Note: the PDK is modified. The flow below ran on IHP SG13G2 with a modified .lib file, in which the cells' delays, pin capacitances and power were randomly rescaled. The results are therefore not those of the original IHP SG13G2. The other PDK files (.lef, .gds, wire RC) are unchanged.

$ cat src/rtl/flash_read_arbiter_if.sv
// Read-channel bundle between the two requesters (s0 = fetch, s1 = data/DMA),
// the arbiter, and the flash controller's single AXI-lite read port (m).
interface flash_read_arbiter_if #(
  parameter int unsigned ADDR_W = 32,
  parameter int unsigned DATA_W = 32
);
  logic              s0_axi_arvalid;
  logic              s0_axi_arready;
  logic [ADDR_W-1:0] s0_axi_araddr;
  logic [2:0]        s0_axi_arprot;
  logic              s0_axi_rvalid;
  logic              s0_axi_rready;
  logic [DATA_W-1:0] s0_axi_rdata;

  logic              s1_axi_arvalid;
  logic              s1_axi_arready;
  logic [ADDR_W-1:0] s1_axi_araddr;
  logic [2:0]        s1_axi_arprot;
  logic              s1_axi_rvalid;
  logic              s1_axi_rready;
  logic [DATA_W-1:0] s1_axi_rdata;

  logic              m_axi_arvalid;
  logic              m_axi_arready;
  logic [ADDR_W-1:0] m_axi_araddr;
  logic [2:0]        m_axi_arprot;
  logic              m_axi_rvalid;
  logic              m_axi_rready;
  logic [DATA_W-1:0] m_axi_rdata;

  // Arbiter's view: target for s0/s1, initiator toward flash.
  modport slave (
    input  s0_axi_arvalid, s0_axi_araddr, s0_axi_arprot, s0_axi_rready,
    output s0_axi_arready, s0_axi_rvalid, s0_axi_rdata,
    input  s1_axi_arvalid, s1_axi_araddr, s1_axi_arprot, s1_axi_rready,
    output s1_axi_arready, s1_axi_rvalid, s1_axi_rdata,
    output m_axi_arvalid, m_axi_araddr, m_axi_arprot, m_axi_rready,
    input  m_axi_arready, m_axi_rvalid, m_axi_rdata
  );

  // Environment's view: requesters plus flash controller.
  modport master (
    output s0_axi_arvalid, s0_axi_araddr, s0_axi_arprot, s0_axi_rready,
    input  s0_axi_arready, s0_axi_rvalid, s0_axi_rdata,
    output s1_axi_arvalid, s1_axi_araddr, s1_axi_arprot, s1_axi_rready,
    input  s1_axi_arready, s1_axi_rvalid, s1_axi_rdata,
    input  m_axi_arvalid, m_axi_araddr, m_axi_arprot, m_axi_rready,
    output m_axi_arready, m_axi_rvalid, m_axi_rdata
  );
endinterface

$ cat src/rtl/flash_read_arbiter.sv
// Two-requester arbiter for the flash controller's single AXI-lite read port.
// One transaction outstanding at a time; round-robin or fixed s0 priority.
module flash_read_arbiter #(
  parameter bit          RR_EN  = 1'b1,
  parameter int unsigned ADDR_W = 32,
  parameter int unsigned DATA_W = 32
) (
  input  logic                  CLK,
  input  logic                  RST,
  flash_read_arbiter_if.slave   bus,
  output logic [1:0]            grant,
  output logic                  busy
);

  typedef enum logic [1:0] {
    ST_IDLE = 2'd0,
    ST_ADDR = 2'd1,
    ST_DATA = 2'd2
  } state_t;

  state_t            r_state;
  state_t            w_next;
  logic [1:0]        r_grant;
  logic              r_last_grant;
  logic [ADDR_W-1:0] r_addr;
  logic [2:0]        r_prot;

  logic              w_s0_win;
  logic              w_s1_win;
  logic              w_accept;
  logic              w_r_hs;

  // Winner selection: s0 takes a tie unless round-robin says s1 is due.
  always_comb begin
    w_s0_win = bus.s0_axi_arvalid &
               (~bus.s1_axi_arvalid | (RR_EN == 1'b0) | r_last_grant);
    w_s1_win = bus.s1_axi_arvalid & ~w_s0_win;
    w_accept = (r_state == ST_IDLE) & (w_s0_win | w_s1_win);
  end

  // State register.
  always_ff @(posedge CLK) begin
    if (RST) r_state <= ST_IDLE;
    else     r_state <= w_next;
  end

  // Next state plus all handshake outputs; data path is steered by r_grant.
  always_comb begin
    w_next             = r_state;
    w_r_hs             = 1'b0;
    bus.s0_axi_arready = 1'b0;
    bus.s1_axi_arready = 1'b0;
    bus.s0_axi_rvalid  = 1'b0;
    bus.s1_axi_rvalid  = 1'b0;
    bus.s0_axi_rdata   = '0;
    bus.s1_axi_rdata   = '0;
    bus.m_axi_arvalid  = 1'b0;
    bus.m_axi_rready   = 1'b0;
    case (r_state)
      ST_IDLE: begin
        bus.s0_axi_arready = w_s0_win;
        bus.s1_axi_arready = w_s1_win;
        if (w_s0_win | w_s1_win) w_next = ST_ADDR;
      end
      ST_ADDR: begin
        bus.m_axi_arvalid = 1'b1;
        if (bus.m_axi_arready) w_next = ST_DATA;
      end
      ST_DATA: begin
        if (r_grant[0]) begin
          bus.s0_axi_rvalid = bus.m_axi_rvalid;
          bus.s0_axi_rdata  = bus.m_axi_rdata;
          bus.m_axi_rready  = bus.s0_axi_rready;
        end else begin
          bus.s1_axi_rvalid = bus.m_axi_rvalid;
          bus.s1_axi_rdata  = bus.m_axi_rdata;
          bus.m_axi_rready  = bus.s1_axi_rready;
        end
        w_r_hs = bus.m_axi_rvalid & bus.m_axi_rready;
        if (w_r_hs) w_next = ST_IDLE;
      end
      default: w_next = ST_IDLE;
    endcase
  end

  // Latch the winning request on acceptance; record the owner on completion.
  always_ff @(posedge CLK) begin
    if (RST) begin
      r_grant      <= '0;
      r_last_grant <= 1'b1;
      r_addr       <= '0;
      r_prot       <= '0;
    end else if (w_accept) begin
      r_grant <= {w_s1_win, w_s0_win};
      r_addr  <= w_s0_win ? bus.s0_axi_araddr : bus.s1_axi_araddr;
      r_prot  <= w_s0_win ? bus.s0_axi_arprot : bus.s1_axi_arprot;
    end else if (w_r_hs) begin
      r_last_grant <= r_grant[1];
      r_grant      <= '0;
    end
  end

  assign bus.m_axi_araddr = r_addr;
  assign bus.m_axi_arprot = r_prot;
  assign grant            = r_grant;
  assign busy             = (r_state != ST_IDLE);

endmodule
$ cat src/flat_wrapper.sv
// flat-port wrapper written by rule: the top's interface ports become plain ports
module flash_read_arbiter_flat 
#(
  parameter bit          RR_EN  = 1'b1,
  parameter int unsigned ADDR_W = 32,
  parameter int unsigned DATA_W = 32
)
  (CLK, RST, grant, busy, bus_s0_axi_arvalid, bus_s0_axi_araddr, bus_s0_axi_arprot, bus_s0_axi_rready, bus_s0_axi_arready, bus_s0_axi_rvalid, bus_s0_axi_rdata, bus_s1_axi_arvalid, bus_s1_axi_araddr, bus_s1_axi_arprot, bus_s1_axi_rready, bus_s1_axi_arready, bus_s1_axi_rvalid, bus_s1_axi_rdata, bus_m_axi_arvalid, bus_m_axi_araddr, bus_m_axi_arprot, bus_m_axi_rready, bus_m_axi_arready, bus_m_axi_rvalid, bus_m_axi_rdata);
  flash_read_arbiter_if #(.ADDR_W(ADDR_W), .DATA_W(DATA_W)) bus_i ();
  input  logic CLK;
  input  logic RST;
  output logic [1:0] grant;
  output logic busy;
  input wire logic [$bits(bus_i.s0_axi_arvalid)-1:0] bus_s0_axi_arvalid;
  input wire logic [$bits(bus_i.s0_axi_araddr)-1:0] bus_s0_axi_araddr;
  input wire logic [$bits(bus_i.s0_axi_arprot)-1:0] bus_s0_axi_arprot;
  input wire logic [$bits(bus_i.s0_axi_rready)-1:0] bus_s0_axi_rready;
  output wire logic [$bits(bus_i.s0_axi_arready)-1:0] bus_s0_axi_arready;
  output wire logic [$bits(bus_i.s0_axi_rvalid)-1:0] bus_s0_axi_rvalid;
  output wire logic [$bits(bus_i.s0_axi_rdata)-1:0] bus_s0_axi_rdata;
  input wire logic [$bits(bus_i.s1_axi_arvalid)-1:0] bus_s1_axi_arvalid;
  input wire logic [$bits(bus_i.s1_axi_araddr)-1:0] bus_s1_axi_araddr;
  input wire logic [$bits(bus_i.s1_axi_arprot)-1:0] bus_s1_axi_arprot;
  input wire logic [$bits(bus_i.s1_axi_rready)-1:0] bus_s1_axi_rready;
  output wire logic [$bits(bus_i.s1_axi_arready)-1:0] bus_s1_axi_arready;
  output wire logic [$bits(bus_i.s1_axi_rvalid)-1:0] bus_s1_axi_rvalid;
  output wire logic [$bits(bus_i.s1_axi_rdata)-1:0] bus_s1_axi_rdata;
  output wire logic [$bits(bus_i.m_axi_arvalid)-1:0] bus_m_axi_arvalid;
  output wire logic [$bits(bus_i.m_axi_araddr)-1:0] bus_m_axi_araddr;
  output wire logic [$bits(bus_i.m_axi_arprot)-1:0] bus_m_axi_arprot;
  output wire logic [$bits(bus_i.m_axi_rready)-1:0] bus_m_axi_rready;
  input wire logic [$bits(bus_i.m_axi_arready)-1:0] bus_m_axi_arready;
  input wire logic [$bits(bus_i.m_axi_rvalid)-1:0] bus_m_axi_rvalid;
  input wire logic [$bits(bus_i.m_axi_rdata)-1:0] bus_m_axi_rdata;
  assign bus_i.s0_axi_arvalid = bus_s0_axi_arvalid;
  assign bus_i.s0_axi_araddr = bus_s0_axi_araddr;
  assign bus_i.s0_axi_arprot = bus_s0_axi_arprot;
  assign bus_i.s0_axi_rready = bus_s0_axi_rready;
  assign bus_s0_axi_arready = bus_i.s0_axi_arready;
  assign bus_s0_axi_rvalid = bus_i.s0_axi_rvalid;
  assign bus_s0_axi_rdata = bus_i.s0_axi_rdata;
  assign bus_i.s1_axi_arvalid = bus_s1_axi_arvalid;
  assign bus_i.s1_axi_araddr = bus_s1_axi_araddr;
  assign bus_i.s1_axi_arprot = bus_s1_axi_arprot;
  assign bus_i.s1_axi_rready = bus_s1_axi_rready;
  assign bus_s1_axi_arready = bus_i.s1_axi_arready;
  assign bus_s1_axi_rvalid = bus_i.s1_axi_rvalid;
  assign bus_s1_axi_rdata = bus_i.s1_axi_rdata;
  assign bus_m_axi_arvalid = bus_i.m_axi_arvalid;
  assign bus_m_axi_araddr = bus_i.m_axi_araddr;
  assign bus_m_axi_arprot = bus_i.m_axi_arprot;
  assign bus_m_axi_rready = bus_i.m_axi_rready;
  assign bus_i.m_axi_arready = bus_m_axi_arready;
  assign bus_i.m_axi_rvalid = bus_m_axi_rvalid;
  assign bus_i.m_axi_rdata = bus_m_axi_rdata;
  flash_read_arbiter #(.RR_EN(RR_EN), .ADDR_W(ADDR_W), .DATA_W(DATA_W)) u_core (.CLK(CLK), .RST(RST), .bus(bus_i), .grant(grant), .busy(busy));
endmodule
$ cat config.mk
export PLATFORM = ihp-sg13g2
export DESIGN_NAME = flash_read_arbiter_flat
export DESIGN_NICKNAME = d
export VERILOG_FILES = /design/src/rtl/flash_read_arbiter_if.sv /design/src/rtl/flash_read_arbiter.sv /design/src/flat_wrapper.sv
export SDC_FILE = /design/constraint.sdc
export NUM_CORES = 1
export LEC_CHECK = 0
export BUFFER_PORTS_ARGS = -buffer_cell sg13g2_buf_4
export CORE_ASPECT_RATIO = 0.9
export CORE_UTILIZATION = 49
export CTS_CLUSTER_SIZE = 4
export DETAILED_ROUTE_END_ITERATION = 6
export HOLD_SLACK_MARGIN = 0.1
export LIB_FILES = /design/modified/sg13g2_stdcell_typ_1p20V_25C.lib
export PLACE_DENSITY = 0.88
export REMOVE_ABC_BUFFERS = 1
export SYNTH_ARGS = -nofsm -noshare
export SYNTH_HDL_FRONTEND = slang
export SYNTH_SLANG_ARGS = --single-unit
$ cat constraint.sdc
create_clock -name CLK -period 3.7 [get_ports CLK]
set_input_delay 0.74 -clock CLK [delete_from_list [all_inputs] [get_ports CLK]]
set_output_delay 0.74 -clock CLK [all_outputs]
set_load 0.02 [all_outputs]
$ cat ihp-sg13g2_excerpts/config.mk
# From ihp-sg13g2/config.mk (excerpt)
# A value set with ?= is a default, which the design's own settings replace.
export DONT_USE_CELLS += \
sg13g2_lgcp_1 \
sg13g2_sighold \
sg13g2_slgcp_1 \
sg13g2_dfrbp_2
export MIN_ROUTING_LAYER    ?= Metal2
export MAX_ROUTING_LAYER    ?= Metal5
$ cat ihp-sg13g2_excerpts/tech.lef
# From ihp-sg13g2/lef/sg13g2_tech.lef (excerpt)
LAYER Metal1
  TYPE ROUTING ;
  DIRECTION HORIZONTAL ;
  PITCH 0.42 ;
  WIDTH 0.16 ;
END Metal1
LAYER Metal2
  TYPE ROUTING ;
  DIRECTION VERTICAL ;
  PITCH 0.48 ;
  WIDTH 0.20 ;
END Metal2
LAYER Metal3
  TYPE ROUTING ;
  DIRECTION HORIZONTAL ;
  PITCH 0.42 ;
  WIDTH 0.20 ;
END Metal3
LAYER Metal4
  TYPE ROUTING ;
  DIRECTION VERTICAL ;
  PITCH 0.48 ;
  WIDTH 0.20 ;
END Metal4
LAYER Metal5
  TYPE ROUTING ;
  DIRECTION HORIZONTAL ;
  PITCH 0.42 ;
  WIDTH 0.20 ;
END Metal5
# From ihp-sg13g2/lef/sg13g2_stdcell.lef (excerpt)
SITE CoreSite
  CLASS CORE ;
  SIZE 0.48 BY 3.78 ;
END CoreSite
$ cat ihp-sg13g2_excerpts/setRC.tcl
# From ihp-sg13g2/setRC.tcl (excerpt)
# kohm/um and pF/um, for estimates until the routed wires are extracted.
set_layer_rc -layer Metal2 -resistance 2.53519E-03 -capacitance 1.69121E-04
set_layer_rc -layer Metal3 -resistance 1.54329E-03 -capacitance 1.82832E-04
set_layer_rc -layer Metal4 -resistance 6.31424E-04 -capacitance 1.66454E-04
set_layer_rc -layer Metal5 -resistance 6.84051E-04 -capacitance 8.57431E-05
set_wire_rc -signal -resistance 2.07259E-03 -capacitance 1.73072E-04
set_wire_rc -clock -resistance 2.48603E-03 -capacitance 1.44812E-04
$ cat ihp-sg13g2_excerpts/modified/cells.lib
/* Modified .lib (not the original IHP SG13G2 values) */
/* An excerpt, not the whole library; the values are the modified ones that the flow read. Cells:
   for some kinds of gate, the type with the most total area after synthesis of the first run. Some
   cells of the worst setup path after layout of the first run are included. Delay tables are given
   for some arcs of that path, cut to the rows and columns near its slews and loads. Further tables
   are examples, with their first few index points only. Everything else is left out. */
/* /design/modified/sg13g2_stdcell_typ_1p20V_25C.lib (modified) */
library (sg13g2_stdcell_typ_1p20V_25C) {
  delay_model : table_lookup;
  capacitive_load_unit (1,pf);
  leakage_power_unit : "1pW";
  time_unit : "1ns";
  voltage_unit : "1V";
  nom_voltage : 1.2;
  power_lut_template (POWER_7x7ds1) {
    variable_1 : input_transition_time;
    variable_2 : total_output_net_capacitance;
  }
  lu_table_template (TIMING_DELAY_7x7ds1) {
    variable_1 : input_net_transition;
    variable_2 : total_output_net_capacitance;
  }
  power_lut_template (passive_POWER_7x1ds1) {
    variable_1 : input_transition_time;
  }
  cell (sg13g2_a221oi_1) {
    area : 14.5152;
    cell_leakage_power : 99.4493;
    pin (Y) {
      direction : "output";
      function : "!((A1*A2)+(B1*B2)+C1)";
      max_capacitance : 0.3;
      timing () {
        related_pin : "A1";
        timing_sense : negative_unate;
        timing_type : combinational;
        cell_rise (TIMING_DELAY_7x7ds1) {
          index_1 ("0.0186, 0.0966");
          index_2 ("0.001, 0.0234");
          values ( \
            "0.181543, 0.522495", \
            "0.229733, 0.57426" \
          );
        }
      }
      internal_power () {
        related_pin : "C1";
        rise_power (POWER_7x7ds1) {
          index_1 ("0.0186, 0.0966");
          index_2 ("0.001, 0.0234, 0.039");
          values ( \
            "0.0030732, 0.00333087, 0.00333172", \
            "0.00295504, 0.00313379, 0.00316231" \
          );
        }
      }
    }
    pin (A1) {
      direction : "input";
      capacitance : 0.00341153;
    }
    pin (A2) {
      direction : "input";
      capacitance : 0.00345284;
    }
    pin (B1) {
      direction : "input";
      capacitance : 0.00336321;
    }
    pin (B2) {
      direction : "input";
      capacitance : 0.00347368;
    }
    pin (C1) {
      direction : "input";
      capacitance : 0.00328429;
    }
  }
  cell (sg13g2_and2_1) {
    area : 9.072;
    cell_leakage_power : 83.9421;
    pin (X) {
      direction : "output";
      function : "(A*B)";
      max_capacitance : 0.3;
      timing () {
        related_pin : "B";
        timing_sense : positive_unate;
        timing_type : combinational;
        cell_rise (TIMING_DELAY_7x7ds1) {
          index_1 ("0.0966, 0.174, 0.3294, 0.6408");
          index_2 ("0.001, 0.0234");
          values ( \
            "0.142495, 0.23998", \
            "0.172004, 0.271166", \
            "0.21457, 0.317265", \
            "0.272853, 0.38638" \
          );
        }
      }
      internal_power () {
        related_pin : "B";
        rise_power (POWER_7x7ds1) {
          index_1 ("0.0186, 0.0966, 0.174");
          index_2 ("0.001, 0.0234, 0.039");
          values ( \
            "0.00985339, 0.0103609, 0.0103638", \
            "0.00954252, 0.00999682, 0.0101183", \
            "0.00948589, 0.00986458, 0.00990842" \
          );
        }
      }
    }
    pin (A) {
      direction : "input";
      capacitance : 0.00350873;
    }
    pin (B) {
      direction : "input";
      capacitance : 0.00349985;
    }
  }
  cell (sg13g2_buf_1) {
    area : 7.2576;
    pin (X) {
      direction : "output";
      function : "A";
      max_capacitance : 0.3;
      timing () {
        related_pin : "A";
        timing_sense : positive_unate;
        timing_type : combinational;
        cell_rise (TIMING_DELAY_7x7ds1) {
          index_1 ("0.0966, 0.174, 0.3294, 0.6408");
          index_2 ("0.0234, 0.039, 0.0648");
          values ( \
            "0.207427, 0.268096, 0.367919", \
            "0.237383, 0.297937, 0.397928", \
            "0.281759, 0.342199, 0.441738", \
            "0.346121, 0.406043, 0.505455" \
          );
        }
      }
    }
    pin (A) {
      direction : "input";
      capacitance : 0.00264817;
    }
  }
  cell (sg13g2_buf_4) {
    area : 14.5152;
    pin (X) {
      direction : "output";
      function : "A";
      max_capacitance : 1.2;
      timing () {
        related_pin : "A";
        timing_sense : positive_unate;
        timing_type : combinational;
        cell_rise (TIMING_DELAY_7x7ds1) {
          index_1 ("0.0186, 0.0966");
          index_2 ("0.001, 0.0936");
          values ( \
            "0.0984992, 0.203596", \
            "0.156461, 0.263202" \
          );
        }
      }
    }
    pin (A) {
      direction : "input";
      capacitance : 0.00433152;
    }
  }
  cell (sg13g2_buf_8) {
    area : 23.5872;
    cell_leakage_power : 394.833;
    pin (X) {
      direction : "output";
      function : "A";
      max_capacitance : 2.4;
    }
    pin (A) {
      direction : "input";
      capacitance : 0.010022;
    }
  }
  cell (sg13g2_dfrbpq_1) {
    area : 48.9888;
    cell_leakage_power : 260.363;
    pin (Q) {
      direction : "output";
      function : "IQ";
      max_capacitance : 0.3;
      timing () {
        related_pin : "CLK";
        timing_sense : non_unate;
        timing_type : rising_edge;
        cell_fall (TIMING_DELAY_7x7ds1) {
          index_1 ("0.0186, 0.0966, 0.174");
          index_2 ("0.001, 0.0234");
          values ( \
            "0.141942, 0.192389", \
            "0.176542, 0.227105", \
            "0.199803, 0.250338" \
          );
        }
      }
    }
    pin (CLK) {
      direction : "input";
      capacitance : 0.00340671;
      internal_power () {
        rise_power (passive_POWER_7x1ds1) {
          index_1 ("0.0186, 0.0966, 0.174");
          values ( \
            "0.0152446, 0.0147115, 0.0147479" \
          );
        }
      }
    }
    pin (D) {
      direction : "input";
      capacitance : 0.00174613;
    }
    pin (RESET_B) {
      direction : "input";
      capacitance : 0.00625659;
    }
    ff (IQ,IQN) {
      clear : "RESET_B'";
      clocked_on : "CLK";
      next_state : "D";
    }
  }
  cell (sg13g2_inv_1) {
    area : 5.4432;
    cell_leakage_power : 32.1316;
    pin (Y) {
      direction : "output";
      function : "!(A)";
      max_capacitance : 0.3;
      timing () {
        related_pin : "A";
        timing_sense : negative_unate;
        timing_type : combinational;
        cell_rise (TIMING_DELAY_7x7ds1) {
          index_1 ("0.0186, 0.0966");
          index_2 ("0.001, 0.0234, 0.039");
          values ( \
            "0.0294075, 0.121403, 0.183236", \
            "0.0569618, 0.182152, 0.246449" \
          );
        }
      }
    }
    pin (A) {
      direction : "input";
      capacitance : 0.00289612;
    }
  }
  cell (sg13g2_mux2_1) {
    area : 18.144;
    cell_leakage_power : 100.999;
    pin (X) {
      direction : "output";
      function : "(!S*A0)+(S*A1)";
      max_capacitance : 0.3;
      timing () {
        related_pin : "A0";
        timing_sense : positive_unate;
        timing_type : combinational;
        cell_rise (TIMING_DELAY_7x7ds1) {
          index_1 ("0.0186, 0.0966");
          index_2 ("0.001, 0.0234");
          values ( \
            "0.116644, 0.220909", \
            "0.169077, 0.273834" \
          );
        }
      }
    }
    pin (A0) {
      direction : "input";
      capacitance : 0.00367033;
    }
    pin (A1) {
      direction : "input";
      capacitance : 0.00380769;
    }
    pin (S) {
      direction : "input";
      capacitance : 0.00666641;
    }
  }
  cell (sg13g2_nand2b_1) {
    area : 9.072;
    cell_leakage_power : 59.1643;
    pin (Y) {
      direction : "output";
      function : "!(!A_N*B)";
      max_capacitance : 0.3;
      timing () {
        related_pin : "A_N";
        timing_sense : positive_unate;
        timing_type : combinational;
        cell_fall (TIMING_DELAY_7x7ds1) {
          index_1 ("0.0186, 0.0966");
          index_2 ("0.001, 0.0234");
          values ( \
            "0.0908429, 0.230095", \
            "0.137544, 0.277656" \
          );
        }
      }
    }
    pin (A_N) {
      direction : "input";
      capacitance : 0.00262335;
    }
    pin (B) {
      direction : "input";
      capacitance : 0.00353968;
    }
  }
  cell (sg13g2_nor2_1) {
    area : 7.2576;
    pin (Y) {
      direction : "output";
      function : "!(A+B)";
      max_capacitance : 0.3;
      timing () {
        related_pin : "B";
        timing_sense : negative_unate;
        timing_type : combinational;
        cell_rise (TIMING_DELAY_7x7ds1) {
          index_1 ("0.0966, 0.174");
          index_2 ("0.001, 0.0234");
          values ( \
            "0.0548192, 0.190997", \
            "0.0664337, 0.222262" \
          );
        }
      }
    }
    pin (A) {
      direction : "input";
      capacitance : 0.00392248;
    }
    pin (B) {
      direction : "input";
      capacitance : 0.00376559;
    }
  }
  cell (sg13g2_nor2b_1) {
    area : 9.072;
    cell_leakage_power : 105.509;
    pin (Y) {
      direction : "output";
      function : "!(A+!B_N)";
      max_capacitance : 0.3;
    }
    pin (A) {
      direction : "input";
      capacitance : 0.00377129;
    }
    pin (B_N) {
      direction : "input";
      capacitance : 0.00292305;
    }
  }
  cell (sg13g2_o21ai_1) {
    area : 9.072;
    cell_leakage_power : 55.7216;
    pin (Y) {
      direction : "output";
      function : "!((A1+A2)*B1)";
      max_capacitance : 0.3;
      timing () {
        related_pin : "A1";
        timing_sense : negative_unate;
        timing_type : combinational;
        cell_rise (TIMING_DELAY_7x7ds1) {
          index_1 ("0.0186, 0.0966, 0.174");
          index_2 ("0.001, 0.0234, 0.039");
          values ( \
            "0.10561, 0.353331, 0.522955", \
            "0.15065, 0.404531, 0.574602", \
            "0.179937, 0.448349, 0.619042" \
          );
        }
      }
    }
    pin (A1) {
      direction : "input";
      capacitance : 0.0034727;
    }
    pin (A2) {
      direction : "input";
      capacitance : 0.00344082;
    }
    pin (B1) {
      direction : "input";
      capacitance : 0.00330592;
    }
  }
  cell (sg13g2_or2_1) {
    area : 9.072;
    cell_leakage_power : 52.8517;
    pin (X) {
      direction : "output";
      function : "(A+B)";
      max_capacitance : 0.3;
      timing () {
        related_pin : "A";
        timing_sense : positive_unate;
        timing_type : combinational;
        cell_rise (TIMING_DELAY_7x7ds1) {
          index_1 ("0.0186, 0.0966");
          index_2 ("0.001, 0.0234");
          values ( \
            "0.0698947, 0.151703", \
            "0.115978, 0.198435" \
          );
        }
      }
    }
    pin (A) {
      direction : "input";
      capacitance : 0.00301187;
    }
    pin (B) {
      direction : "input";
      capacitance : 0.00280249;
    }
  }
  cell (sg13g2_tiehi) {
    area : 7.2576;
    cell_leakage_power : 23.8071;
    pin (L_HI) {
      direction : "output";
      function : "1";
    }
  }
}
The following results are with the modified .lib, not the original.
[Word level (Yosys, flattened, before mapping)]
Index checks and enable logic that the tools add are counted.
Operators by class
  eq/ne operators: 5
  mux-type cells: 23
  bitwise operators: 9
  reductions and logical operators: 5
Operators with widths (count)
  $mux 32: 5
  $mux 1: 11
  $mux 2: 5
  $pmux 2 s3: 1
  $and 1x1->1: 4
  $ne 2x2->1 const B: 2
  $reduce_bool 2->1: 2
  $mux 3: 1
  $not 1->1: 3
  $reduce_and 3->1: 1
  $eq 2x1->1 const B: 1
  $eq 2x2->1 const B: 1
  $logic_not 2->1: 1
  $ne 2x1->1 const B: 1
  $or 1x1->1: 2
  $reduce_and 2->1: 1
Storage, ports and cells
  flip-flop bits (word level): 40
  input bits: 110
  output and inout port bits: 108
  word-level logic and storage cells: 47

[Depth between registers and ports, before layout]
Gate-level depths: netlist of the first run.
  depth in word-level cells: 9
  gate-level depth with buffers: 6
  gate-level depth less buffers: 4

[Worst setup path after synthesis of the first run]
OpenSTA, ideal clock, no wires.
  path type: input to output
  start point: input bus_s0_axi_arvalid
  end point: output bus_s1_axi_arready
  data arrival time: 1.301 ns
  required time: 2.960 ns
  setup slack: 1.659 ns
  stages on the path: 4
  buffers on the path: 2
  cell sequence: buf_8 > buf_8 > nand2_1 > and3_1
Between the ends
  cells in the longest elaborated chain, start to end: 4
RTL lines
  start: declaration: RTL line flat_wrapper.sv:14  | input wire logic [$bits(bus_i.s0_axi_arvalid)-1:0] bus_s0_axi_arvalid;
  $and 1x1->1: RTL line flash_read_arbiter.sv:35  | w_s0_win = bus.s0_axi_arvalid &
  $not 1->1: RTL line flash_read_arbiter.sv:37  | w_s1_win = bus.s1_axi_arvalid & ~w_s0_win;
  $and 1x1->1: RTL line flash_read_arbiter.sv:37
  $mux 1: RTL line flash_read_arbiter.sv:59  | case (r_state)
  end: declaration: RTL line flat_wrapper.sv:25  | output wire logic [$bits(bus_i.s1_axi_arready)-1:0] bus_s1_axi_arready;
Every way passes these cells.

[Final worst setup path of the first run]
  start point: register u_core.r_state[0]
  end point: output bus_s1_axi_rdata[4]
Between the ends
  cells in the longest elaborated chain, start to end: 2
RTL lines
  start: declaration: RTL line flash_read_arbiter.sv:21  | state_t r_state;
  start signal: assignment: RTL line flash_read_arbiter.sv:44  | else r_state <= w_next;
  $eq 2x2->1: RTL line flash_read_arbiter.sv:59
  $mux 32: RTL line flash_read_arbiter.sv:59
  end: declaration: RTL line flat_wrapper.sv:27  | output wire logic [$bits(bus_i.s1_axi_rdata)-1:0] bus_s1_axi_rdata;
Every way passes these cells.

[Cells and area after synthesis of the first run, for the excerpt's cell types]
Cells by type
  dfrbpq_1: count 40, area of all instances 1959.6 um^2
  a221oi_1: count 70, area of all instances 1016.1 um^2
  and2_1: count 103, area of all instances 934.4 um^2
  o21ai_1: count 39, area of all instances 353.8 um^2
  buf_8: count 12, area of all instances 283.0 um^2
  inv_1: count 36, area of all instances 196.0 um^2
  buf_4: count 7, area of all instances 101.6 um^2
  nor2b_1: count 5, area of all instances 45.4 um^2
  buf_1: count 5, area of all instances 36.3 um^2
  mux2_1: count 2, area of all instances 36.3 um^2
  nand2b_1: count 3, area of all instances 27.2 um^2
  or2_1: count 2, area of all instances 18.1 um^2
  nor2_1: count 2, area of all instances 14.5 um^2
  tiehi: count 1, area of all instances 7.3 um^2
  types not in the excerpt (12): count 32, area of all instances 419.1 um^2
  total: count 359, area of all instances 5448.6 um^2

[Worst setup path after layout of the first run, arc by arc]
Extracted parasitics: loads include the wires, and delays are computed at the effective capacitance, not at the whole load.
Launch
  path type: register to output
  launch clock arrival: 0.3428 ns
Arcs
  dfrbpq_1: arc CLK -> Q, edge in and out rise -> fall, wire delay to the input 0.0000 ns, input slew 0.0618 ns, fanout 4, output load 0.0206 pF, cell delay 0.2051 ns
  nand2b_1: arc A_N -> Y, edge in and out fall -> fall, wire delay to the input 0.0002 ns, input slew 0.0651 ns, fanout 2, output load 0.0093 pF, cell delay 0.1703 ns
  nor2_1: arc B -> Y, edge in and out fall -> rise, wire delay to the input 0.0001 ns, input slew 0.1031 ns, fanout 5, output load 0.0206 pF, cell delay 0.1763 ns
  buf_1: arc A -> X, edge in and out rise -> rise, wire delay to the input 0.0002 ns, input slew 0.1786 ns, fanout 8, output load 0.0387 pF, cell delay 0.2977 ns
  buf_1: arc A -> X, edge in and out rise -> rise, wire delay to the input 0.0005 ns, input slew 0.2272 ns, fanout 8, output load 0.0416 pF, cell delay 0.3227 ns
  and2_1: arc B -> X, edge in and out rise -> rise, wire delay to the input 0.0007 ns, input slew 0.2432 ns, fanout 1, output load 0.0061 pF, cell delay 0.2137 ns
  buf_4: arc A -> X, edge in and out rise -> rise, wire delay to the input 0.0000 ns, input slew 0.0590 ns, fanout 1, output load 0.0242 pF, cell delay 0.1548 ns
At the end point
  data arrival time: 1.8858 ns
  required time: 2.9600 ns
  setup slack: 1.0742 ns

The following results are with the modified .lib, not the original.
==> impl_summary.md, run 1 <==
Timing
The number of max-fanout violations in the final report came to 0. The relative max-transition margin is 0.879. The total count of hold-check failures in the final report came to 0.

Once routing completed, OpenROAD measured the worst setup slack at 1.07 ns. Derived from the worst setup path, the maximum achievable clock frequency is 381 MHz. For the pin with the worst max-slew slack, the measured transition is 0.304 ns. Setup repair after global routing left no endpoint under its margin. The final count of negative-setup-slack endpoints is 0. Of the available clock period, the critical path in the final layout requires 0.710. The worst clock skew is 0.00728 ns. The tightest hold path in the finished design has a slack of 0.378 ns. The count of pins over their slew limit came to 0.

The minimum clock period is 2.63 ns. The aggregate negative setup slack is 0 ns.

Worst setup path
Grouping stages by cell kind, the critical path spends the most delay in buffers and inverters. The slowest cell on the critical path is sg13g2_buf_1. The critical path class is flop to output pin. The signal on the critical path passes through nand2b_1 > nor2_1 > buf_1 > buf_1 > and2_1 > buf_4.

The buffers plus inverters on the worst setup path is 3. STA puts the critical path data required time at 2.96 ns. The sort of element at the end of the critical path is an output pin. The most numerous cell type found on the critical path is sg13g2_buf_1. Of all nets on the critical path, the largest fanout is 8. The worst setup path is launched from a flop.

Data on the critical path arrives at its endpoint at 1.89 ns. Across all register-to-register paths, the minimum setup slack is 1.82 ns. On the worst path, the slowest cell contributes a delay of 0.32 ns.

Cells and area
The library cell used most frequently in the layout, excluding fill and tap cells, is sg13g2_buf_4. The number of antenna diodes is 0. In the final layout, the share of cells above drive strength 1 is 0.362. The top cell types in the final layout, fill and taps aside, are 226 x sg13g2_buf_4, 103 x sg13g2_and2_1, 70 x sg13g2_a221oi_1, 56 x sg13g2_buf_1. Relative to the synthesized area, the layout overhead comes to 60.3%. Measured on the finished design, the core utilization comes to 0.802. The count of nets after finishing is 751.

Placement
At the end of routability-driven placement, the weighted congestion stood at 0.547. The number of port buffers is 217. Detailed placement ended at an HPWL of 15700 um. Prior to clock tree synthesis, the placed netlist has a worst setup slack of 1.15 ns.

Detailed routing
In this run the remaining antenna-violating nets after routing total 0. The count of routing violations after the opening detailed-route iteration is 360. Wires add up to 18000 um.

The via count of the routed design is 3673. In the routed layout, each cell is associated on average with a via count of 5.75. Dividing the detail-routed wire length by the instance count gives 28.2 um. The number of remaining DRC errors is 0. The total iterations of the first detailed-routing run is 5.

Run status
The flow ran to the end, and the final reports show no timing, DRC or antenna violations.

Pwr
For this design the ratio of total power to cell area is 162 nW/um^2. The analysis attributes to cell leakage a power of 112 nW. Cell internal power was estimated by the tool at 0.00112 W. Of the total power, the share spent switching nets is 0.209. The power share of the sequential group is 0.640.

The part of the power in the clock network is 0.133. The logic gate share of total power is 0.228. VDD sags by at most 2.10 mV.

The sum of internal, switching and leakage power is 0.00141 W. The analysis attributes to net switching a power of 0.000295 W.

Logic synthesis
After technology mapping, the gate count stands at 359. The number of different library cells used by synthesis comes to 26. In this run the mean area of a mapped cell was 15.2 um^2. For this run, the number of Yosys warnings is 1. Of the synthesized area, sequential elements account for 0.360. The post-synthesis sequential element count is 40. The cell area after synthesis is 5450 um^2.

Global route
The number of global-route vias before repair is 3686. Entering global routing, the biggest net connects 9 pins. The overall track demand over capacity in global routing is 0.123. The first global-routing pass estimated 27000 um of wire.

The initial antenna violation count is 0. Global routing finished with a remaining overflow of 0.

Clock tree
The clock transition at the registers of the reported paths is 0.06 ns. The post-CTS resize count is 0. Counting along the longest clock path gives a buffer depth of 2.

Buffers inserted to repair hold after CTS numbered 0. The clock latency on the worst-skew pair is 0.35 ns. The clock tree from TritonCTS is built. The tree is rooted in a sg13g2_buf_4. The count of H-tree levels built during CTS is 3.

The number of clock sinks seen by CTS is 40. Buffers inserted during clock tree synthesis total 9. The post-CTS setup buffer count is 0.

Die
The die is 146 um wide. 218 I/O pins were placed. The number of tap cells inserted is 0. The floorplan step defined a die boundary enclosing 19700 um^2. The initialized floorplan defines 26 standard-cell rows. The core area is 10900 um^2. The initial standard-cell utilization of the core is 0.500. The vertical die dimension is 135 um.

Run
The total of max-cap violations is 0.

Worst hold path
The worst hold-check path type is flop to flop.
## registers in the layout, summed over array words and instances (netlist names)
signal                   cells
u_core.bus.m_axi_araddr     32
u_core.bus.m_axi_arprot      3
u_core.grant                 2
u_core.r_state               2
u_core.r_last_grant          1
## cell usage after synthesis
master / n / area, um^2
sg13g2_buf_16: 3 / 136
sg13g2_and2_1: 103 / 934
sg13g2_buf_2: 14 / 127
sg13g2_buf_1: 5 / 36.3
sg13g2_a21oi_1: 2 / 18.1
sg13g2_buf_8: 12 / 283
sg13g2_and3_1: 2 / 25.4
sg13g2_dfrbpq_1: 40 / 1960
sg13g2_nor2_2: 1 / 10.9
sg13g2_nand2_1: 2 / 14.5
sg13g2_nor3_1: 1 / 9.07
sg13g2_o21ai_1: 39 / 354
sg13g2_or2_1: 2 / 18.1
sg13g2_a21o_1: 1 / 12.7
sg13g2_inv_4: 2 / 21.8
sg13g2_nor2_1: 2 / 14.5
sg13g2_nand4_1: 2 / 21.8
sg13g2_nand2b_2: 1 / 14.5
sg13g2_nand2b_1: 3 / 27.2
sg13g2_mux2_1: 2 / 36.3
sg13g2_nor2b_1: 5 / 45.4
sg13g2_tiehi: 1 / 7.26
sg13g2_inv_2: 1 / 7.26
sg13g2_inv_1: 36 / 196
sg13g2_a221oi_1: 70 / 1020
sg13g2_buf_4: 7 / 102
## power by group through the flow
stage / logic [W] / registers (W) / clock network [W]
4_1_cts: 0.000322 / 0.000904 / 0.000189
6_report: 0.000322 / 0.000904 / 0.000187
2_1_floorplan: 0.000112 / 0.000937 / 0
5_1_grt: 0.000349 / 0.000907 / 0.000207
3_3_place_gp: 0.000314 / 0.000916 / 0
3_5_place_dp: 0.000320 / 0.000918 / 0
## final timing paths
check	from	end	cells past startpoint
max	u_core.r_state[0]	bus_s1_axi_rdata[4]	6
min	u_core.bus.m_axi_araddr[1]	u_core.bus.m_axi_araddr[1]	2
max reg2reg	u_core.r_last_grant	u_core.bus.m_axi_araddr[15]	6
min reg2reg	u_core.bus.m_axi_araddr[1]	u_core.bus.m_axi_araddr[1]	2
## cell type report
type                            count  area, um^2
Clock buffer                        9         131
Fill cell                         461        2160
Inverter                           39         225
Multi-Input combinational cell    238        2570
Sequential cell                    40        1960
Tie cell                           40         290
Timing Repair Buffer              273        3560
## tightest hold or removal path: stages, from the launching register on
cell             delay [ns]
sg13g2_dfrbpq_1        0.18
sg13g2_inv_1           0.05
sg13g2_a221oi_1        0.12
## metal layers
layer | share of wire | vias up | wire, um | GRT usage
Metal1 | - | 1828 | - | -
Metal2 | 0.56 | 1685 | 10100 | 0.344
Metal3 | 0.39 | 158 | 6970 | 0.170
Metal4 | 0.049 | 2 | 874 | 0.00532
Metal5 | 0.00050 | - | 9 | 0
## kinds of logic after synthesis
family / share of synthesized area
and+or+nand+nor: 0.208
AOI/OAI and AO/OA: 0.257
buffers and inverters: 0.167
DFF: 0.360
muxes: 0.00666
other: 0.00133
## stage by stage
| step | area (um^2) | cells |
|---|---|---|
| after floorplan | 5050 | 357 |
| after global placement | 8600 | 630 |
| after detailed placement | 8600 | 630 |
| after CTS | 8730 | 639 |
| after global routing | 8730 | 639 |
| final | 8730 | 639 |
Note: power is estimated with default switching activity, not from simulation.
==> inputs of run 2 (changes only) <==
CORE_UTILIZATION = 46   (was 49)
PLACE_DENSITY = 0.84   (was 0.88)
clock period = 2.5 ns   (was 3.7 ns; I/O delays follow)
The following results are with the modified .lib, not the original.
==> impl_summary.md, run 2 (same netlist as run 1, synthesis figures left out) <==
Detailed routing
The number of routed nets with antenna violations is 0 (unchanged). The via count of the routed design is 3632 (-1.1%). The Metal3 wire length came to 6380 um (-8.5%). The total iterations of the first detailed-routing run is 5 (unchanged). The total length of routed Metal4 wires is 694 um (-21%).

The detailed-routing wirelength on Metal2 came to 10800 um (+6.8%). The vias per cell was 5.61 (-2.3%). The wire length reported by the detailed router was 17900 um (-0.48%).

The average wire per standard cell is 27.7 um (-1.7%). The count of routing violations after the opening detailed-route iteration is 299 (-17%). The number of remaining DRC errors is 0 (unchanged).

Timing
The aggregate negative setup slack is 0 ns (unchanged). Setup repair after global routing left no endpoint under its margin. The actual transition at the worst max-transition pin came to 0.398 ns (+0.0938 ns). The final count of negative-setup-slack endpoints is 0 (unchanged).

The highest clock rate is 443 MHz. The ratio of final minimum period to clock period is 0.902. The number of max-fanout violations in the final report is 0 (unchanged). The total count of hold-check failures in the final report is 0 (unchanged). The relative max-transition margin came to 0.841 (-0.0374). The count of pins over their slew limit came to 0 (unchanged). The worst clock skew is 0.00842 ns (+0.00114 ns).

The minimum clock period is 2.26 ns. The worst hold slack is 0.383 ns (+0.00505 ns).

Worst hold path
The tightest min-delay check is of the flop to flop type.

Cells and area
The fraction of layout cells with a size suffix above 1 is 0.371 (+0.00944). The sequential cell area is 1960 um^2 (unchanged). The synthesis-to-layout area growth is 61.8%. The number of antenna diodes is 0 (unchanged).

The area of the multi-input gates was 2570 um^2 (about the same). The number of flip-flops under the largest register name came to 32 (unchanged). The finished layout cell area is 8810 um^2 (+0.91%). The final-layout fill cell count is 527 (+14%). Leaving out fill and tap cells, the most frequent cell in the layout is sg13g2_buf_4. The number of standard cells in the layout, taps in and fillers out is 647 (+1.3%). In the layout the commonest cells are 227 x sg13g2_buf_4, 102 x sg13g2_and2_1, 70 x sg13g2_a221oi_1, 56 x sg13g2_buf_1. The count of nets after finishing is 759 (+1.1%).

Die
The floorplan die area was 20700 um^2 (+4.9%). The initial standard-cell utilization of the core is 0.485 (-0.0147). The number of placement rows is 26 (unchanged).

The die boundary width is 150 um (+2.4%). The number of tap cells inserted came to 0 (unchanged). The vertical die dimension is 138 um (+2.4%). The core area is 11200 um^2 (+3.0%). The number of primary I/O pins is 218 (unchanged).

Global route
The overall track demand over capacity in global routing is 0.117 (-0.00672). The routing usage on Metal3 is 0.153 (-0.0177). The Metal2 layer usage reported by global route was 0.331 (-0.0122). The global-route track usage on Metal4 is 0.000863 (-0.00446). The maximum number of pins on one net before global-route repair is 9 (unchanged).

The initial antenna violation count is 0 (unchanged). The total congestion overflow after global routing was 0 (unchanged). The number of global-route vias before repair was 3620 (-1.8%).

After global routing, the most crowded layer is Metal2. The wire length of the first global-routing pass is 26700 um (-1.2%).

Worst setup path
The worst setup path is of the flop to output pin kind. The register-to-register path setup slack was 0.84 ns (-0.98 ns). Counting stages on the worst path, the most repeated cell is sg13g2_buf_2. The required time reported for the critical path endpoint is 2.00 ns (-0.96 ns). The worst stage delay on the critical path is 0.27 ns (-0.05 ns). The worst setup path is captured at an output pin.

Walking the worst path, the cells encountered are nor2b_1 > and2_2 > buf_2 > buf_2 > and2_1 > buf_4. Among cell families on the critical path, the largest total delay comes from simple AND/OR/NAND/NOR gates. The biggest fanout along the worst timing path is 8 (unchanged). The worst setup path is launched from a flop.

The signal arrival time at the worst endpoint was 1.76 ns (-0.13 ns). The buffers plus inverters on the worst setup path came to 3 (unchanged). The slowest cell on the critical path is sg13g2_and2_2.

Clock tree
The clock latency on the worst-skew pair is 0.35 ns (about the same). The largest buffer count on any clock path was 2 (unchanged). The root buffer cell chosen for the clock tree is sg13g2_buf_4. The count of H-tree levels built during CTS is 3 (unchanged).

The number of clock sinks seen by CTS is 40 (unchanged). The clock transition at the registers of the reported paths was 0.07 ns (about the same). The number of buffers created by CTS came to 9 (unchanged).

The clock tree from TritonCTS is built. The post-CTS setup buffer count is 0 (unchanged).

Run
The total of max-cap violations was 0 (unchanged).

Placement
The cell area reported after detailed placement was 8680 um^2 (+0.89%). The number of port buffers came to 217 (unchanged). The number of placed instances with taps included came to 638 (+1.3%). The detailed placer's ending HPWL is 15700 um (about the same). The routability congestion estimate from global placement is 0.554 (+1.3%).

Pwr
The leakage power came to 116 nW (+3.5%). The power per cell area is 238 nW/um^2 (+47%). The largest vdd supply drop is 5.32 mV (+150%).

Run status
The flow ran to the end, and the final reports show no timing, DRC or antenna violations.
==> run 2: cell type report <==
cell class / instances / area share
Sequential cell: 40 / 0.222
Timing Repair Buffer: 281 / 0.412
Clock buffer: 9 / 0.0148
Multi-Input combinational cell: 238 / 0.292
Inverter: 39 / 0.0255
Tie cell: 40 / 0.0329
==> run 2: tightest hold or removal path: cells and delay by family, from the launching register on <==
family / cells / cell delay [ns]
buf+inv: 1 / 0.05
flops: 1 / 0.19
compound gates: 1 / 0.11
==> run 2: path summary, 6_finish.rpt <==
| path | cells after the start | endpoint | start |
|---|---|---|---|
| setup / recovery | 6 | bus_s0_axi_rdata[19] | u_core.r_state[1] |
| hold / removal | 2 | u_core.bus.m_axi_araddr[2] | u_core.bus.m_axi_araddr[2] |
| setup reg to reg | 5 | u_core.bus.m_axi_araddr[28] | u_core.r_state[1] |
| hold reg to reg | 2 | u_core.bus.m_axi_araddr[2] | u_core.bus.m_axi_araddr[2] |
==> run 2: metrics by stage <==
step                utilization  worst slack, ns  power (W)
detailed placement        0.773            0.476    0.00184
floorplan                     -            0.450    0.00155
finish                    0.785            0.245    0.00210
CTS                       0.785           0.0825    0.00211
global placement          0.773            0.511    0.00183
global route              0.785           0.0916    0.00218
==> run 2: what timing repair did <==
item | CTS | global route
hold buffers | 0 | 0
gates resized for setup | 0 | 2
endpoints found under the setup margin | 0 | 7
==> run 2: per-layer routing <==
metal | up-vias | share of wire
Metal1 | 1850 | -
Metal2 | 1639 | 0.61
Metal3 | 143 | 0.36
Metal4 | 0 | 0.039
Metal5 | - | 0
==> run 2: power by group <==
group	internal [W]	switching, W
clock network	0.000118	0.000163
registers	0.00131	0.0000299
logic	0.000233	0.000249
total	0.00166	0.000442
==> inputs of run 3 (changes only) <==
CTS_BUF_LIST = sg13g2_buf_4 sg13g2_buf_8   (was default)
RECOVER_POWER = 25   (was default)
The following results are with the modified .lib, not the original.
==> impl_summary.md, run 3 (same netlist as run 1, synthesis figures left out) <==
Timing
The minimum clock period is 2.24 ns (-0.0181 ns). The highest clock rate is 447 MHz (+0.81%). The final count of negative-setup-slack endpoints came to 0 (unchanged). Setup repair after global routing left no endpoint under its margin. The ratio of final minimum period to clock period was 0.895 (-0.00724). The count of pins over their slew limit was 0 (unchanged).

The aggregate negative setup slack is 0 ns (unchanged). The number of max-fanout violations in the final report is 0 (unchanged). The worst clock skew is 0.00969 ns (+0.00127 ns). The total count of hold-check failures in the final report is 0 (unchanged).

The actual transition at the worst max-transition pin came to 0.406 ns (+0.00805 ns). The relative max-transition margin is 0.838 (-0.00321).

Detailed routing
The count of routing violations after the opening detailed-route iteration is 254 (-15%). The total iterations of the first detailed-routing run was 4 (-1). The number of remaining DRC errors came to 0 (unchanged). The via count of the routed design is 3626 (-0.17%).

The average wire per standard cell came to 27.7 um (+0.12%). The number of routed nets with antenna violations is 0 (unchanged). The wire length reported by the detailed router is 17900 um (+0.12%).

The vias per cell is 5.60 (-0.17%).

Die
The vertical die dimension was 138 um (unchanged). The core area is 11200 um^2 (unchanged). The initial standard-cell utilization of the core is 0.485 (unchanged). The floorplan die area came to 20700 um^2 (unchanged).

The die boundary width is 150 um (unchanged). The number of tap cells inserted is 0 (unchanged). The number of primary I/O pins is 218 (unchanged).

The number of placement rows is 26 (unchanged).

Pwr
The internal cell power came to 0.00162 W (-2.0%). The largest vdd supply drop is 3.74 mV (-30%). The logic gate share of total power is 0.217 (-0.013).

The net switching power of the design is 0.000437 W (-1.2%). The part of the power in the clock network is 0.136 (+0.002). The power per cell area was 240 nW/um^2 (+0.90%). The switching part of the total was 0.212 (+0.00145). The leakage power was 117 nW (+0.80%). The power share of the sequential group is 0.646 (+0.010).

Clock tree
The clock transition at the registers of the reported paths was 0.07 ns (about the same). The number of clock sinks seen by CTS is 40 (unchanged). The number of buffers created by CTS was 9 (unchanged). The clock latency on the worst-skew pair came to 0.35 ns (about the same). The cell sitting at the root of the clock tree is a sg13g2_buf_4. The clock tree from TritonCTS is built. The count of H-tree levels built during CTS came to 3 (unchanged). The post-CTS setup buffer count is 0 (unchanged). The largest buffer count on any clock path came to 2 (unchanged).

The quantity of hold-fixing buffers added after cts is 0 (unchanged). The post-CTS resize count is 0 (unchanged).

Cells and area
The number of standard cells in the layout, taps in and fillers out is 647 (unchanged). The count of nets after finishing is 759 (unchanged). Leaving out fill and tap cells, the most frequent cells in the layout are 195 x sg13g2_buf_4, 102 x sg13g2_and2_1, 88 x sg13g2_buf_1, 70 x sg13g2_a221oi_1. The fraction of layout cells with a size suffix above 1 was 0.318 (-0.0526). The number of flip-flops under the largest register name is 32 (unchanged). The commonest non-fill, non-tap cell in the layout is sg13g2_buf_4.

The final-layout fill cell count is 554 (+5.1%). The finished layout cell area was 8570 um^2 (-2.7%). The sequential cell area was 1960 um^2 (unchanged). The number of antenna diodes was 0 (unchanged). The area of the multi-input gates is 2570 um^2 (-0.14%). Relative to the synthesized area, the layout overhead comes to 57.3%.

Placement
The number of port buffers is 217 (unchanged). The routability congestion estimate from global placement is 0.554 (unchanged). The cell area reported after detailed placement is 8680 um^2 (unchanged). The detailed placer's ending HPWL was 15700 um (unchanged).

The number of placed instances with taps included is 638 (unchanged).

Worst setup path
Broken down by cell family, the worst path's largest delay share belongs to simple AND/OR/NAND/NOR gates. The sort of element at the end of the critical path is an output pin. On the critical path, the stage with the largest delay is an instance of sg13g2_and2_2. The signal on the critical path passes through nor2b_1 > and2_2 > buf_2 > buf_2 > and2_1 > buf_4. The biggest fanout along the worst timing path is 8 (unchanged). The buffers plus inverters on the worst setup path is 3 (unchanged). The worst stage delay on the critical path came to 0.27 ns (about the same).

The critical path is of the flop to output pin type. The type of origin of the critical path is a flop. The signal arrival time at the worst endpoint came to 1.74 ns (-0.02 ns). The required time reported for the critical path endpoint is 2.00 ns (about the same). The most repeated library cell on the critical path is sg13g2_buf_2.

Global route
The total congestion overflow after global routing is 0 (unchanged). The number of global-route vias before repair is 3620 (unchanged). The maximum number of pins on one net before global-route repair came to 9 (unchanged).

The overall track demand over capacity in global routing is 0.117 (unchanged). The initial antenna violation count is 0 (unchanged). The wire length of the first global-routing pass is 26700 um (unchanged).

Run
The total of max-cap violations is 0 (unchanged).

Run status
The flow ran to the end, and the final reports show no timing, DRC or antenna violations.

Worst hold path
The worst hold path belongs to the class flop to flop.
-- run 3: changes by cell type in the layout (fill, tap and decap cells not counted) --
cell | previous run | this run
sg13g2_inv_4 | 2 | 1
sg13g2_nor2_1 | 2 | 3
sg13g2_inv_1 | 36 | 37
sg13g2_buf_1 | 56 | 88
sg13g2_buf_4 | 227 | 195
sg13g2_nor2_2 | 1 | 0
-- run 3: path summary, 6_finish.rpt --
path | from | to | slack, ns | depth (start not counted)
min | u_core.bus.m_axi_araddr[4] | u_core.bus.m_axi_araddr[4] | 0.38 | 2
min reg2reg | u_core.bus.m_axi_araddr[4] | u_core.bus.m_axi_araddr[4] | 0.38 | 2
max reg2reg | u_core.r_state[1] | u_core.bus.m_axi_araddr[27] | 0.75 | 6
max | u_core.r_state[1] | bus_s0_axi_rdata[19] | 0.26 | 6
-- run 3: metrics by stage --
stage / utilization / worst slack (ns) / total power, W / hold WS (ns)
2_1_floorplan: - / 0.450 / 0.00155 / 0.390
3_3_place_gp: 0.773 / 0.511 / 0.00183 / 0.362
3_5_place_dp: 0.773 / 0.476 / 0.00184 / 0.368
4_1_cts: 0.785 / 0.0825 / 0.00211 / 0.387
5_1_grt: 0.764 / 0.106 / 0.00214 / 0.385
6_report: 0.764 / 0.263 / 0.00206 / 0.379
-- run 3: power by group through the flow --
stage                     registers, W  clock network (W)  logic (W)
final                          0.00133           0.000281   0.000448
after global routing           0.00134           0.000316   0.000487
after CTS                      0.00134           0.000290   0.000482
after detailed placement       0.00136                  0   0.000480
after global placement         0.00135                  0   0.000471
after floorplan                0.00139                  0   0.000166
-- run 3: area by class of cell --
cell class	count	share of cell area
repair buffers	281	0.397
multi-input cells	238	0.300
flip-flops and latches	40	0.229
tie cells	40	0.0339
inverters	39	0.0256
clock buffers	9	0.0152
-- run 3: metal layers --
layer / track usage / wire length, um
Metal4: 0.000863 / 706
Metal2: 0.331 / 10800
Metal5: 0 / 4
Metal3: 0.153 / 6430
-- run 3: worst register-to-register path, delay by kind of cell (launching register included) --
kind,cells,stage delay (ns)
buf+inv,3,0.69
compound gates,2,0.53
flops,1,0.20
simple gates,1,0.17
